<file path="config.mk">
export PLATFORM = ihp-sg13g2
export DESIGN_NAME = serial_mag_compare_ctrl_flat
export DESIGN_NICKNAME = d
export VERILOG_FILES = /design/src/rtl/serial_mag_compare_ctrl_pkg.sv /design/src/rtl/serial_mag_compare_ctrl_if.sv /design/src/rtl/serial_mag_compare_ctrl_cell.sv /design/src/rtl/serial_mag_compare_ctrl.sv /design/src/flat_wrapper.sv
export SDC_FILE = /design/constraint.sdc
export NUM_CORES = 1
export LEC_CHECK = 0
export BUFFER_PORTS_ARGS = -buffer_cell sg13g2_buf_2
export CORE_MARGIN = 20
export CORE_UTILIZATION = 33
export DETAILED_ROUTE_END_ITERATION = 6
export PLACE_DENSITY = 0.57
export SLEW_MARGIN = 15
export SYNTH_ARGS = -nofsm -noshare
export SYNTH_HDL_FRONTEND = slang
export SYNTH_SLANG_ARGS = --single-unit
</file>
<file path="constraint.sdc">
create_clock -name clk -period 1.38 [get_ports clk]
set_input_delay 0 -clock clk [delete_from_list [all_inputs] [get_ports clk]]
set_output_delay 0 -clock clk [all_outputs]
set_load 0.01 [all_outputs]
</file>
<file path="src/rtl/serial_mag_compare_ctrl_pkg.sv">
// Shared definitions for the serial magnitude comparator controller:
// FSM state encoding, recorded-result encoding and a flag decode helper.
package serial_cmp_pkg;

  localparam int MAX_WIDTH = 64;

  typedef enum logic [1:0] {
    IDLE = 2'd0,
    SCAN = 2'd1,
    HOLD = 2'd2
  } state_t;

  localparam logic [1:0] RES_EQ = 2'd0;
  localparam logic [1:0] RES_LT = 2'd1;
  localparam logic [1:0] RES_GT = 2'd2;

  // Decode a recorded result into the one-hot {eq, lt, gt} flag triple.
  function automatic logic [2:0] res_to_flags(input logic [1:0] res);
    logic [2:0] flags;
    case (res)
      RES_LT:  flags = 3'b010;
      RES_GT:  flags = 3'b001;
      default: flags = 3'b100;
    endcase
    return flags;
  endfunction

endpackage

</file>
<file path="src/rtl/serial_mag_compare_ctrl_if.sv">
// Operand/result handshake bundle for serial_mag_compare_ctrl.
// slave: the controller side. master: the operand source / result sink side.
interface serial_mag_compare_ctrl_if #(
  parameter int WIDTH = 8
);

  logic             in_valid;
  logic             in_ready;
  logic [WIDTH-1:0] A;
  logic [WIDTH-1:0] B;
  logic             out_valid;
  logic             out_ready;
  logic             AeB;
  logic             AlB;
  logic             AgB;

  modport slave (
    input  in_valid, A, B, out_ready,
    output in_ready, out_valid, AeB, AlB, AgB
  );

  modport master (
    output in_valid, A, B, out_ready,
    input  in_ready, out_valid, AeB, AlB, AgB
  );

endinterface

</file>
<file path="src/rtl/serial_mag_compare_ctrl_cell.sv">
// Single-bit magnitude comparator cell shared across all bit positions.
module bit_cmp_cell (
  input  logic a,
  input  logic b,
  output logic eq,
  output logic lt,
  output logic gt
);

  assign eq = ~(a ^ b);
  assign lt = ~a & b;
  assign gt = a & ~b;

endmodule

</file>
<file path="src/rtl/serial_mag_compare_ctrl.sv">
// Serial magnitude comparator controller: walks one shared 1-bit cell from
// MSB to LSB over two registered operands and reports one-hot EQ/LT/GT.
// Optional macro SERIAL_CMP_EARLY_EXIT_EN: leave SCAN on the first differing
// bit instead of always scanning all WIDTH bits.
module serial_mag_compare_ctrl
  import serial_cmp_pkg::*;
#(
  parameter int WIDTH = 8
) (
  input  logic                      clk,
  input  logic                      rst,
  serial_mag_compare_ctrl_if.slave  bus,
  output logic                      busy
);

  localparam int IDX_W = (WIDTH > 1) ? $clog2(WIDTH) : 1;
  localparam logic [IDX_W-1:0] IDX_TOP = IDX_W'(WIDTH - 1);

  state_t           state;
  logic [IDX_W-1:0] idx;
  logic [WIDTH-1:0] a_q;
  logic [WIDTH-1:0] b_q;
  logic [1:0]       res_q;
  logic             decided_q;
  logic             out_valid_q;
  logic [2:0]       flags_q;

  logic cell_a, cell_b;
  logic cell_eq, cell_lt, cell_gt;
  logic [1:0] scan_res;
  logic scan_done;

  // The cell only sees real data while scanning and before a difference is
  // recorded; otherwise its inputs sit at 0 so it never toggles.
  assign cell_a = (state == SCAN) && !decided_q && a_q[idx];
  assign cell_b = (state == SCAN) && !decided_q && b_q[idx];

  bit_cmp_cell u_cell (
    .a  (cell_a),
    .b  (cell_b),
    .eq (cell_eq),
    .lt (cell_lt),
    .gt (cell_gt)
  );

  // Result after this SCAN cycle: the first recorded difference always wins.
  always_comb begin
    scan_res = res_q;
    if (!decided_q) begin
      if (cell_gt)
        scan_res = RES_GT;
      else if (cell_lt)
        scan_res = RES_LT;
    end
  end

`ifdef SERIAL_CMP_EARLY_EXIT_EN
  assign scan_done = (idx == '0) || !cell_eq;
`else
  assign scan_done = (idx == '0);
`endif

  assign bus.in_ready  = (state == IDLE) && !rst;
  assign bus.out_valid = out_valid_q;
  assign bus.AeB       = flags_q[2];
  assign bus.AlB       = flags_q[1];
  assign bus.AgB       = flags_q[0];
  assign busy          = (state == SCAN);

  // Controller FSM with registered result outputs.
  always_ff @(posedge clk) begin
    if (rst) begin
      state       <= IDLE;
      idx         <= '0;
      a_q         <= '0;
      b_q         <= '0;
      res_q       <= RES_EQ;
      decided_q   <= 1'b0;
      out_valid_q <= 1'b0;
      flags_q     <= 3'b000;
    end else begin
      case (state)
        IDLE: begin
          if (bus.in_valid) begin
            a_q       <= bus.A;
            b_q       <= bus.B;
            idx       <= IDX_TOP;
            res_q     <= RES_EQ;
            decided_q <= 1'b0;
            state     <= SCAN;
          end
        end
        SCAN: begin
          res_q <= scan_res;
          if (!cell_eq)
            decided_q <= 1'b1;
          if (scan_done) begin
            state       <= HOLD;
            out_valid_q <= 1'b1;
            flags_q     <= res_to_flags(scan_res);
          end else begin
            idx <= idx - IDX_W'(1);
          end
        end
        HOLD: begin
          if (bus.out_ready) begin
            state       <= IDLE;
            out_valid_q <= 1'b0;
            flags_q     <= 3'b000;
          end
        end
        default: begin
          state       <= IDLE;
          out_valid_q <= 1'b0;
          flags_q     <= 3'b000;
        end
      endcase
    end
  end

endmodule
</file>
<file path="src/flat_wrapper.sv">
// flat-port wrapper written by rule: the top's interface ports become plain ports
module serial_mag_compare_ctrl_flat import serial_cmp_pkg::*;
#(
  parameter int WIDTH = 8
)
  (clk, rst, busy, bus_in_valid, bus_A, bus_B, bus_out_ready, bus_in_ready, bus_out_valid, bus_AeB, bus_AlB, bus_AgB);
  serial_mag_compare_ctrl_if #(.WIDTH(WIDTH)) bus_i ();
  input  logic clk;
  input  logic rst;
  output logic busy;
  input wire logic [$bits(bus_i.in_valid)-1:0] bus_in_valid;
  input wire logic [$bits(bus_i.A)-1:0] bus_A;
  input wire logic [$bits(bus_i.B)-1:0] bus_B;
  input wire logic [$bits(bus_i.out_ready)-1:0] bus_out_ready;
  output wire logic [$bits(bus_i.in_ready)-1:0] bus_in_ready;
  output wire logic [$bits(bus_i.out_valid)-1:0] bus_out_valid;
  output wire logic [$bits(bus_i.AeB)-1:0] bus_AeB;
  output wire logic [$bits(bus_i.AlB)-1:0] bus_AlB;
  output wire logic [$bits(bus_i.AgB)-1:0] bus_AgB;
  assign bus_i.in_valid = bus_in_valid;
  assign bus_i.A = bus_A;
  assign bus_i.B = bus_B;
  assign bus_i.out_ready = bus_out_ready;
  assign bus_in_ready = bus_i.in_ready;
  assign bus_out_valid = bus_i.out_valid;
  assign bus_AeB = bus_i.AeB;
  assign bus_AlB = bus_i.AlB;
  assign bus_AgB = bus_i.AgB;
  serial_mag_compare_ctrl #(.WIDTH(WIDTH)) u_core (.clk(clk), .rst(rst), .bus(bus_i), .busy(busy));
endmodule
</file>
==> results of run 1 <==
-- layout make-up --
cell class              instances  area share
flip-flops and latches         28      0.4067
multi-input cells             113      0.3314
repair buffers                 53      0.1737
tie cells                      28     0.06025
clock buffers                   5     0.02152
inverters                       4    0.006455
-- registers in the layout, indices dropped and copies added, names as in the netlist --
name / count
u_core.flags_q: 3
u_core.state: 2
u_core.decided_q: 1
u_core.a_q: 8
u_core.idx: 3
u_core.bus.out_valid: 1
u_core.res_q: 2
u_core.b_q: 8
-- final timing paths --
check	endpoint	slack, ns	depth (start not counted)
max	u_core.flags_q[1]	0.13	6
min reg2reg	u_core.state[0]	0.29	1
max reg2reg	u_core.flags_q[1]	0.13	6
min	u_core.state[1]	0.02	4
-- through the flow --
step	std cells	instance area (um^2)	util	hold WS, ns
CTS	231	3373	0.4322	0.01101
finish	231	3373	0.4322	0.01872
floorplan	183	2870	-	0.1058
detailed placement	209	3023	0.3874	0.1731
global route	231	3373	0.4322	0.02312
global placement	209	3023	0.3874	0.1685
-- power by group --
part | total (uW) | switching, uW | internal, uW
Combinational | 313 | 144 | 169
Clock | 292 | 158 | 134
Sequential | 1230 | 45.6 | 1180
Total | 1830 | 348 | 1490
-- kinds of logic after synthesis --
| family | Yosys count | share of synthesized area |
|---|---|---|
| other | 1 | 0.002714 |
| buffers and inverters | 14 | 0.06649 |
| AOI/OAI and AO/OA | 41 | 0.1512 |
| and+or+nand+nor | 65 | 0.1893 |
| xor gates and xnor gates | 1 | 0.005428 |
| muxes | 6 | 0.07192 |
| DFF | 28 | 0.5129 |
-- per-layer routing --
metal,vias to the layer above,track usage,share of wire
Metal1,685,-,-
Metal2,500,0.09496,0.51
Metal3,15,0.06872,0.47
Metal4,0,0,0.015
Metal5,-,0,0
-- critical path: cells and delay by family (launching register included) --
family             cells  cell delay [ns]
DFF                    1             0.31
muxes                  2             0.46
and+or+nand+nor        1             0.05
AOI/OAI and AO/OA      3             0.32
-- synthesized netlist by cell type --
cell type	count	area, um^2
sg13g2_buf_2	4	36.29
sg13g2_nor2b_1	2	18.14
sg13g2_o21ai_1	8	72.58
sg13g2_dfrbpq_1	28	1372
sg13g2_mux2_2	2	39.92
sg13g2_a21oi_1	23	208.7
sg13g2_mux4_1	4	152.4
sg13g2_a22oi_1	6	65.09
sg13g2_and2_1	2	18.14
sg13g2_or2_1	1	9.072
sg13g2_buf_16	2	90.72
sg13g2_nor3_1	3	27.22
sg13g2_xor2_1	1	14.52
sg13g2_nor2_1	10	72.58
sg13g2_nor4_1	1	10.89
sg13g2_a21oi_2	1	14.52
sg13g2_buf_1	4	29.03
sg13g2_nand2_1	39	283.0
sg13g2_a221oi_1	3	43.55
sg13g2_nand2b_1	6	54.43
sg13g2_nand3b_1	1	12.70
sg13g2_inv_1	4	21.77
sg13g2_tiehi	1	7.258
-- timing repair --
item	4_1_cts	5_1_grt
hold buffers	17	0
hold endpoints to repair	18	0
gates resized for setup	0	0
==> results list, run 1 <==
- Registers take 1372 um^2.
- Number of levels in the clock H-tree: 2
- The final route contains 1200 vias.
* Critical Path Sink Type: flip-flop
* Required @ worst endpoint: 1.46 ns
* Number of max-slew violations in the final report: 0
* TritonCTS sink count: 28
* Leakage Power: 0.2925 uW
- The pre-antenna-repair detailed-routing pass consisted of 4 iterations.
* Clock Latency Late Sink: 0.19 ns
- Setup Skew: 0.001714 ns
- A synthesized cell averages 17.14 um^2.
- The library cell used most frequently in the layout, excluding fill and tap cells, is sg13g2_nand2_1.
- Worst Setup Slack, final: 0.1290 ns
- The worst hold path begins at bus_out_ready.
- For this design the ratio of total power to cell area is 544.0 nW/um^2.
* Slew headroom: 0.9118
- Nature of the critical path startpoint: flip-flop
- Wire length per cell: 20.72 um
- Top cell by count, worst path: sg13g2_o21ai_1
- Die Footprint: 16910 um^2
- In the final layout, the share of cells above drive strength 1 is 0.1472.
- Overall Global Routing Usage: 0.04012
* Diode count: 0
* Endpoint arrival time on the critical path: 1.33 ns
- Initial Utilization: 0.3427
* Crit Reg-Reg Startpoint: u_core.idx[2]
- CP Launch Point: u_core.idx[2]
* Max clock buf depth: 2
- Of all nets on the critical path, the largest fanout is 8.
- Cell with the largest stage delay on the worst path: sg13g2_dfrbpq_1
- Clock-pin slew on the worst setup and hold paths: 0.05 ns
* Drt via density: 5.195
- The tree is rooted in a sg13g2_buf_4.
- Number of DRC violations after detailed routing: 0
- Class of the tightest hold or removal check: in2reg
- Traced cell by cell, the critical path runs through mux4_1 > mux2_2 > o21ai_1 > o21ai_1 > a22oi_1 > nor2_1.
- Worst Path Class, Setup: reg2reg
- Clock tree from TritonCTS: done
- Timing analysis after detailed placement gives a worst setup slack of 0.1508 ns.
* Final weighted congestion in routability-driven placement: 0.5096
- The number of setup buffers added after CTS is 0.
- Net count reported at finish: 253
* Pin count of the biggest net entering global routing: 9
- Max-cap violations in this run came to 0.
* Number of warning messages in the yosys log: 1
- Detail Route Metal4 WL: 73 um
- For this block, the initial DRC count from the detailed router was 71.
- During placement, the flow inserted port buffers numbering 25.
- The number of antenna violations at the first check in global routing was 0.
- Yosys reg bits: 28
- Total Neg Setup Slack: 0 ns
- Setup repair after global routing left no endpoint under its margin.
- Filler instances: 478
- Highest-count cells in the layout ignoring fill and taps: sg13g2_nand2_1 (39), sg13g2_dfrbpq_1 (28), sg13g2_tiehi (28), sg13g2_buf_2 (26), sg13g2_a21oi_1 (23)
* Final worst path period share: 0.9065
- Number of buffers inserted during clock tree synthesis: 5
* Die Width: 130.0 um
- IO Pins: 26
- Global route total overflow: 0
* Via count of the first global-routing pass: 1287
* Number of well taps: 0
- The run finished with clean final reports.
- Maximum cell stage delay along the critical path: 0.31 ns
- Core area: 7804 um^2
* Area of the mapped netlist: 2674 um^2
* Pin slew with the least headroom to its limit: 0.2210 ns
- The completed layout was analyzed and its total power is 1835 uW.
- For this run, the top clock speed supported by timing is 799.4 MHz.
- Summing all multi-input logic gate instances after layout gives 1118 um^2.
- The detail route stage leaves a number of antenna-violating nets equal to 0.
- Counting every instance in the synthesized netlist gives 156.
- The HPWL after detailed placement is 3678 um.
* Wire length on Metal3: 2251 um
- Final worst path period need: 1.251 ns
- Share of the yosys chip area belonging to registers: 0.5129
- After detailed routing, the wire length on Metal2 is 2461 um.
* Die height: 130.0 um
- Maximum resistive drop on vdd: 7.172 mV
* Core Rows: 23
- Pins over their fanout limit: 0
- Post-detailed-routing wire length: 4787 um
- Synthesis instantiated 23 different standard cells from the library.
- Setup-failing EPs final: 0
- Compared with the post-synthesis result, the final layout area differs by 26.12%.
- The count of final hold-check violations is 0.
- The first global-routing pass estimated 7596 um of wire.
(Power assumes the default switching activity.)
==> inputs of run 2 (changes only) <==
- BUFFER_PORTS_ARGS: -buffer_cell sg13g2_buf_2 -> unset
- CAP_MARGIN: unset -> 20
- CELL_PAD_IN_SITES_DETAIL_PLACEMENT: unset -> 1
- CELL_PAD_IN_SITES_GLOBAL_PLACEMENT: unset -> 1
- DONT_BUFFER_PORTS: unset -> 1
- PLACE_DENSITY: 0.57 -> 0.62
==> results list, run 2 (synthesis gave the netlist of run 1 again) <==
* Status: complete, no violations
- The number of antenna violations at the first check in global routing was 0 (unchanged).
* Leakage Power: 0.2844 uW (-2.8%)
- Traced cell by cell, the critical path runs through mux4_1 > mux2_2 > o21ai_1 > a22oi_1 > nand2b_1 > a21oi_2.
- The leftover overflow at the end of global routing came to 0 (unchanged).
- The worst vdd rail ir drop came to 2.836 mV (-60%).
- TritonCTS built the clock tree.
- From synthesis to final layout, the design area changed by 18.72%.
* Setup-failing EPs final: 0 (unchanged)
* Upper clock frequency limit: 775.9 MHz (-2.9%)
- Vias: 1175 (-2.1%)
- Crit Reg-Reg Startpoint: u_core.idx[1]
* IO Pins: 26 (unchanged)
- Among all stages on the critical path, the largest delay is contributed by sg13g2_dfrbpq_1.
- The depth of the worst register-to-register path is 6 (unchanged).
* Most frequent standard cell in the layout excluding fill and tap cells: sg13g2_nand2_1
- The CTS H-tree depth was 2 (unchanged).
* Combinational cell fraction of total power: 0.159 (-0.012)
* Detail Route Antenna Nets: 0 (unchanged)
- Hold path depth: 2 (-2)
- The internal cell power is 1466 uW (-1.4%).
- The worst hold path begins at bus_in_valid.
- The largest net degree at the start of global routing was 29 (+20).
- Clock-pin slew on the worst setup and hold paths: 0.05 ns (about the same)
- Die height: 130.0 um (unchanged)
* Buffer cell driving the clock tree root: sg13g2_buf_4
- The placed wire-length estimate after detailed placement came to 3944 um (+7.2%).
- Die Width: 130.0 um (unchanged)
- The buffering stage count on the worst path with inverters included came to 0 (unchanged).
* Number of DRC violations after detailed routing: 0 (unchanged)
- Final worst path period share: 0.9340 (+0.02749)
- The worst slew margin relative to its limit came to 0.8905 (-0.02136).
- Setup Skew: 0.004535 ns (+0.002821 ns)
* Required @ worst endpoint: 1.46 ns (about the same)
- Number of endpoints with negative hold slack in the final report: 0 (unchanged)
- The number of antenna diodes was 0 (unchanged).
- The via count of the first global-routing pass came to 1251 (-2.8%).
* Switch Pwr: 362.7 uW (+4.2%)
- The final critical-path required period was 1.289 ns (+0.03794 ns).
* Total Neg Setup Slack: 0 ns (unchanged)
- Final weighted congestion in routability-driven placement: 0.4956 (-2.7%)
- The part of the power in registers came to 0.674 (+0.004).
- Power per standard cell area: 576.0 nW/um^2 (+5.9%)
- The global-route usage over all layers was 0.04438 (+0.004261).
- Largest registers in the final layout: u_core.a_q (8), u_core.b_q (8)
- Setup repair after global routing missed its margin: no
- Post-detailed-routing wire length: 5390 um (+13%)
- The path class of the tightest hold or removal check is in2reg.
- In the layout the commonest cells are sg13g2_nand2_1 (39), sg13g2_dfrbpq_1 (28), sg13g2_tiehi (28), sg13g2_a21oi_1 (23), sg13g2_dlygate4sd3_1 (18).
* Number of port buffers: 0 (-100%)
* Core area: 7804 um^2 (unchanged)
- The routed via count divided by cell count is 5.622 (+8.2%).
- R2R setup slack: 0.09 ns (-0.04 ns)
* Share of total power consumed by net switching: 0.1983 (+0.008564)
- STA classifies the critical path endpoint as a flip-flop.
- The total number of nets in the final design was 231 (-8.7%).
* Maximum cell stage delay along the critical path: 0.31 ns (about the same)
* Core Rows: 23 (unchanged)
- The wire length of the first global-routing pass was 8402 um (+11%).
* Worst Path Class, Setup: reg2reg
- Nature of the critical path startpoint: flip-flop
- The max-cap violation count was 0 (unchanged).
- The cell family contributing the most delay on the critical path is multiplexers.
- The number of buffers inserted during clock tree synthesis was 5 (unchanged).
- The final routed wire length divided by cell count was 25.79 um (+24%).
- Endpoint arrival time on the critical path: 1.37 ns (+0.04 ns)
- The initial core utilization was 0.3427 (unchanged).
- Number of search-and-repair iterations in the first detailed-routing pass: 4 (unchanged)
* Max clock buf depth: 2 (unchanged)
- R2r endpoint: u_core.res_q[0]
* Pins over their fanout limit: 0 (unchanged)
- The full die area was 16910 um^2 (unchanged).
* Pin slew with the least headroom to its limit: 0.2746 ns (+0.05355 ns)
- The total clock sinks was 28 (unchanged).
* Proportion of layout cells with a drive suffix above 1: 0.03828 (-0.1089)
* Drt first-iter violations: 47 (-34%)
- The biggest fanout along the worst timing path is 8 (unchanged).
- The design area was 3175 um^2 (-5.9%).
- The worst-skew pair later-pin latency was 0.20 ns (about the same).
- Number of max-slew violations in the final report: 0 (unchanged)
* Clk network pwr share: 0.167 (+0.008)
* Endpoint of the worst hold-timing path: u_core.state[0]
* Number of well taps: 0 (unchanged)
* Standard cell area after detailed placement: 2772 um^2 (-8.3%)
run 2: cell types whose count changed in the layout (fill, tap and decap cells not counted), sizes merged:
cell	before	now
buf	41	18
dlygate4sd3	17	18
run 2: through the flow:
step / std cells / hold WS (ns) / setup slack (ns) / util / power [uW]
3_3_place_gp: 181 / 0.06309 / 0.1501 / 0.3553 / 1486
4_1_cts: 204 / 0.009895 / 0.07172 / 0.4022 / 1845
3_5_place_dp: 181 / 0.06227 / 0.09095 / 0.3553 / 1498
6_report: 209 / 0.02220 / 0.09110 / 0.4069 / 1829
2_1_floorplan: 183 / 0.1058 / 0.2744 / - / 1475
5_1_grt: 209 / 0.04043 / 0.02713 / 0.4069 / 1906
run 2: routing by layer:
metal	vias to the layer above	wire, um	track usage
Metal1	641	-	-
Metal2	522	3245	0.1238
Metal3	12	2098	0.06215
Metal4	0	46	0
Metal5	-	0	0
run 2: layout make-up:
type	instances	area [um^2]
multi-input cells	113	1118
flip-flops and latches	28	1372
tie cells	28	203.2
inverters	4	21.77
repair buffers	31	388.3
fillers	549	4629
clock buffers	5	72.58
run 2: worst max path at each step:
stage                       start         endpoint  slack [ns]  cells past startpoint
CTS                 u_core.idx[1]  u_core.res_q[0]        0.07                      6
floorplan           u_core.idx[1]  u_core.res_q[0]        0.27                      7
finish              u_core.idx[1]  u_core.res_q[0]        0.09                      6
global route        u_core.idx[2]  u_core.res_q[0]        0.03                      6
detailed placement  u_core.idx[1]  u_core.res_q[0]        0.09                      6
global placement    u_core.idx[1]  u_core.res_q[0]        0.15                      6
run 2: power groups by stage:
stage	clock network (uW)	registers, uW	logic, uW
floorplan	0	1220	250
global placement	0	1250	238
detailed placement	0	1250	247
CTS	323	1230	289
global route	345	1240	323
finish	306	1230	291
run 2: worst reg2reg max path: stages (launching register included):
cell and delay, ns:
sg13g2_dfrbpq_1 0.31, sg13g2_mux4_1 0.29, sg13g2_mux2_2 0.19, sg13g2_o21ai_1 0.11, sg13g2_a22oi_1 0.08, sg13g2_nand2b_1 0.11
sg13g2_a21oi_2 0.07
run 2: what timing repair did:
item | CTS | global route
resized for setup | 0 | 0
hold buffers | 18 | 0
endpoints found under the hold margin | 28 | 0
setup buffers | 0 | 0
==> inputs of run 3 (changes only) <==
- GPL_TIMING_DRIVEN: unset -> 0
==> results list, run 3 (synthesis gave the netlist of run 1 again) <==
- Pins over their fanout limit: 0 (unchanged)
* Diode count: 0 (unchanged)
* Pin slew with the least headroom to its limit: 0.2744 ns (-0.0002375 ns)
- The clock network fraction of total power was 0.160 (-0.007).
* Highest-count cells in the layout ignoring fill and taps: sg13g2_nand2_1 (38), sg13g2_dfrbpq_1 (28), sg13g2_tiehi (28), sg13g2_a21oi_1 (23), sg13g2_dlygate4sd3_1 (19)
- Core Rows: 23 (unchanged)
* Combinational cell fraction of total power: 0.192 (+0.033)
- The delay of the slowest cell on the worst path was 0.38 ns (+0.07 ns).
- Overall Global Routing Usage: 0.04604 (+0.001657)
- Net count reported at finish: 238 (+3.0%)
* Number of max-slew violations in the final report: 0 (unchanged)
- The fmax came to 772.1 MHz (-0.48%).
- The post-layout total power was 1883 uW (+2.9%).
- The run finished with clean final reports.
* IO Pins: 26 (unchanged)
- Die Width: 130.0 um (unchanged)
- The residual antenna-violating net count after detailed routing came to 0 (unchanged).
- The leftover overflow at the end of global routing is 0 (unchanged).
- The utilization after layout was 0.4290 (+0.02209).
* Standard cell area after detailed placement: 2936 um^2 (+5.9%)
* Final worst path period share: 0.9385 (+0.004502)
* Leakage Power: 0.2769 uW (-2.7%)
- The setup total negative slack came to 0 ns (unchanged).
* Clock Latency Late Sink: 0.20 ns (about the same)
- The internal cell power is 1512 uW (+3.1%).
- Via count of the first global-routing pass: 1311 (+4.8%)
* Number of endpoints with negative hold slack in the final report: 0 (unchanged)
- Clock-pin slew on the worst setup and hold paths: 0.05 ns (about the same)
- Proportion of layout cells with a drive suffix above 1: 0.09259 (+0.05432)
* Setup repair after global routing missed its margin: no
- The largest registers in the layout are u_core.a_q (8), u_core.b_q (8).
* Final worst path period need: 1.295 ns (+0.006212 ns)
- Number of buffers inserted during clock tree synthesis: 5 (unchanged)
- The initial core utilization was 0.3427 (unchanged).
- The worst vdd rail ir drop came to 3.020 mV (+6.5%).
* Buffer cell driving the clock tree root: sg13g2_buf_4
* Number of buffers inserted to repair setup after CTS: 0 (unchanged)
- By startpoint and endpoint, the worst setup path is classified as reg2reg.
- The full die area came to 16910 um^2 (unchanged).
* Cells along the critical path: buf_2 > buf_2 > nor2_1 > nand2_1 > buf_4 > nand2_1 > a21oi_1 > dlygate4sd3_1
- R2R setup slack: 0.08 ns (about the same)
- The DRC violation count after routing came to 0 (unchanged).
- Number of levels in the clock H-tree: 2 (unchanged)
- From synthesis to final layout, the design area changed by 25.17%.
- The data required time at the worst endpoint is 1.46 ns (about the same).
* Critical Path Sink Type: flip-flop
- The routability congestion estimate from global placement came to 0.4893 (-1.3%).
- The data arrival time of the critical path came to 1.38 ns (about the same).
- Setup-failing EPs final: 0 (unchanged)
- The number of well-tap cells placed was 0 (unchanged).
* Number of port buffers: 0 (unchanged)
- Largest fanout on the critical path: 8 (unchanged)
- Nature of the critical path startpoint: flip-flop
- The number of antenna violations at the first check in global routing came to 0 (unchanged).
- TritonCTS sink count: 28 (unchanged)
- Max clock buf depth: 2 (unchanged)
- The number of instances in the placed design came to 192 (+6.1%).
- The part of the power in registers was 0.648 (-0.026).
- The final routed wire length divided by cell count is 25.24 um (-2.1%).
* Share of total power consumed by net switching: 0.1971 (-0.001239)
- Post-detailed-routing wire length: 5451 um (+1.1%)
- In this run the worst hold path is classified as in2reg.
* Power per standard cell area: 562.5 nW/um^2 (-2.4%)
- The placed wire-length estimate after detailed placement came to 4396 um (+11%).
- The design area came to 3348 um^2 (+5.4%).
- The initial detailed-routing violation count came to 48 (+2.1%).
- The largest net degree at the start of global routing is 9 (-69%).
* Drt via density: 5.639 (+0.30%)
- The post-layout instance count excluding filler cells came to 216 (+3.3%).
* Clock tree from TritonCTS: done
- Vias: 1218 (+3.7%)
- The worst slew margin relative to its limit was 0.8906 (about the same).
- The max-cap violation count is 0 (unchanged).
* Switch Pwr: 371.1 uW (+2.3%)
- Die height: 130.0 um (unchanged)
* Number of search-and-repair iterations in the first detailed-routing pass: 4 (unchanged)
* Setup Skew: 0.006388 ns (+0.001853 ns)
- The wire length of the first global-routing pass came to 8697 um (+3.5%).
* Most frequent standard cell in the layout excluding fill and tap cells: sg13g2_nand2_1
* Cell with the largest stage delay on the worst path: sg13g2_dlygate4sd3_1
- The floorplan core area is 7804 um^2 (unchanged).
==> run 3: changes by cell type in the layout (fill, tap and decap cells not counted), sizes merged <==
cell	delta
dlygate4sd3	+1
buf	+6
==> run 3: power groups by stage <==
stage | Sequential [uW] | Combinational (uW) | Clock (uW)
floorplan | 1220 | 250 | 0
global placement | 1230 | 295 | 0
detailed placement | 1240 | 315 | 0
CTS | 1220 | 358 | 317
global route | 1220 | 395 | 343
finish | 1220 | 362 | 302
==> run 3: critical path, delay by kind of cell, from the launching register on <==
family          cells  cell delay, ns
flops               1            0.18
simple gates        3            0.26
buf+inv             4            0.69
compound gates      1            0.06
==> run 3: timing repair <==
action,CTS,global route
endpoints found under the hold margin,18,0
hold buffers,19,0
resized for setup,5,4
endpoints found under the setup margin,10,13
==> run 3: layout make-up <==
| type | instances | area, um^2 |
|---|---|---|
| Fill cell | 544 | 4456 |
| Timing Repair Buffer | 28 | 401.0 |
| Buffer | 10 | 156.0 |
| Sequential cell | 28 | 1372 |
| Inverter | 4 | 21.77 |
| Multi-Input combinational cell | 113 | 1121 |
| Clock buffer | 5 | 72.58 |
| Tie cell | 28 | 203.2 |
==> run 3: final timing paths <==
check / from / endpoint / cells after the start
max: u_core.state[1] / u_core.b_q[4] / 8
min: bus_in_valid / u_core.state[0] / 2
max reg2reg: u_core.state[1] / u_core.b_q[4] / 8
min reg2reg: u_core.b_q[1] / u_core.b_q[1] / 2
==> run 3: per-layer routing <==
metal | wire (um) | vias up | share of wire | global-route usage
Metal5 | 0 | - | 0 | 0
Metal4 | 145 | 0 | 0.027 | 0.001661
Metal3 | 2207 | 17 | 0.40 | 0.06790
Metal2 | 3098 | 539 | 0.57 | 0.1221
Metal1 | - | 662 | - | -
==> run 3: stage by stage <==
step	hold slack, ns	setup WS [ns]
floorplan	0.1058	0.2744
global placement	0.1098	0.1968
detailed placement	0.1133	-0.09969
CTS	0.01297	0.01953
global route	0.01216	0.01048
finish	0.01777	0.08488
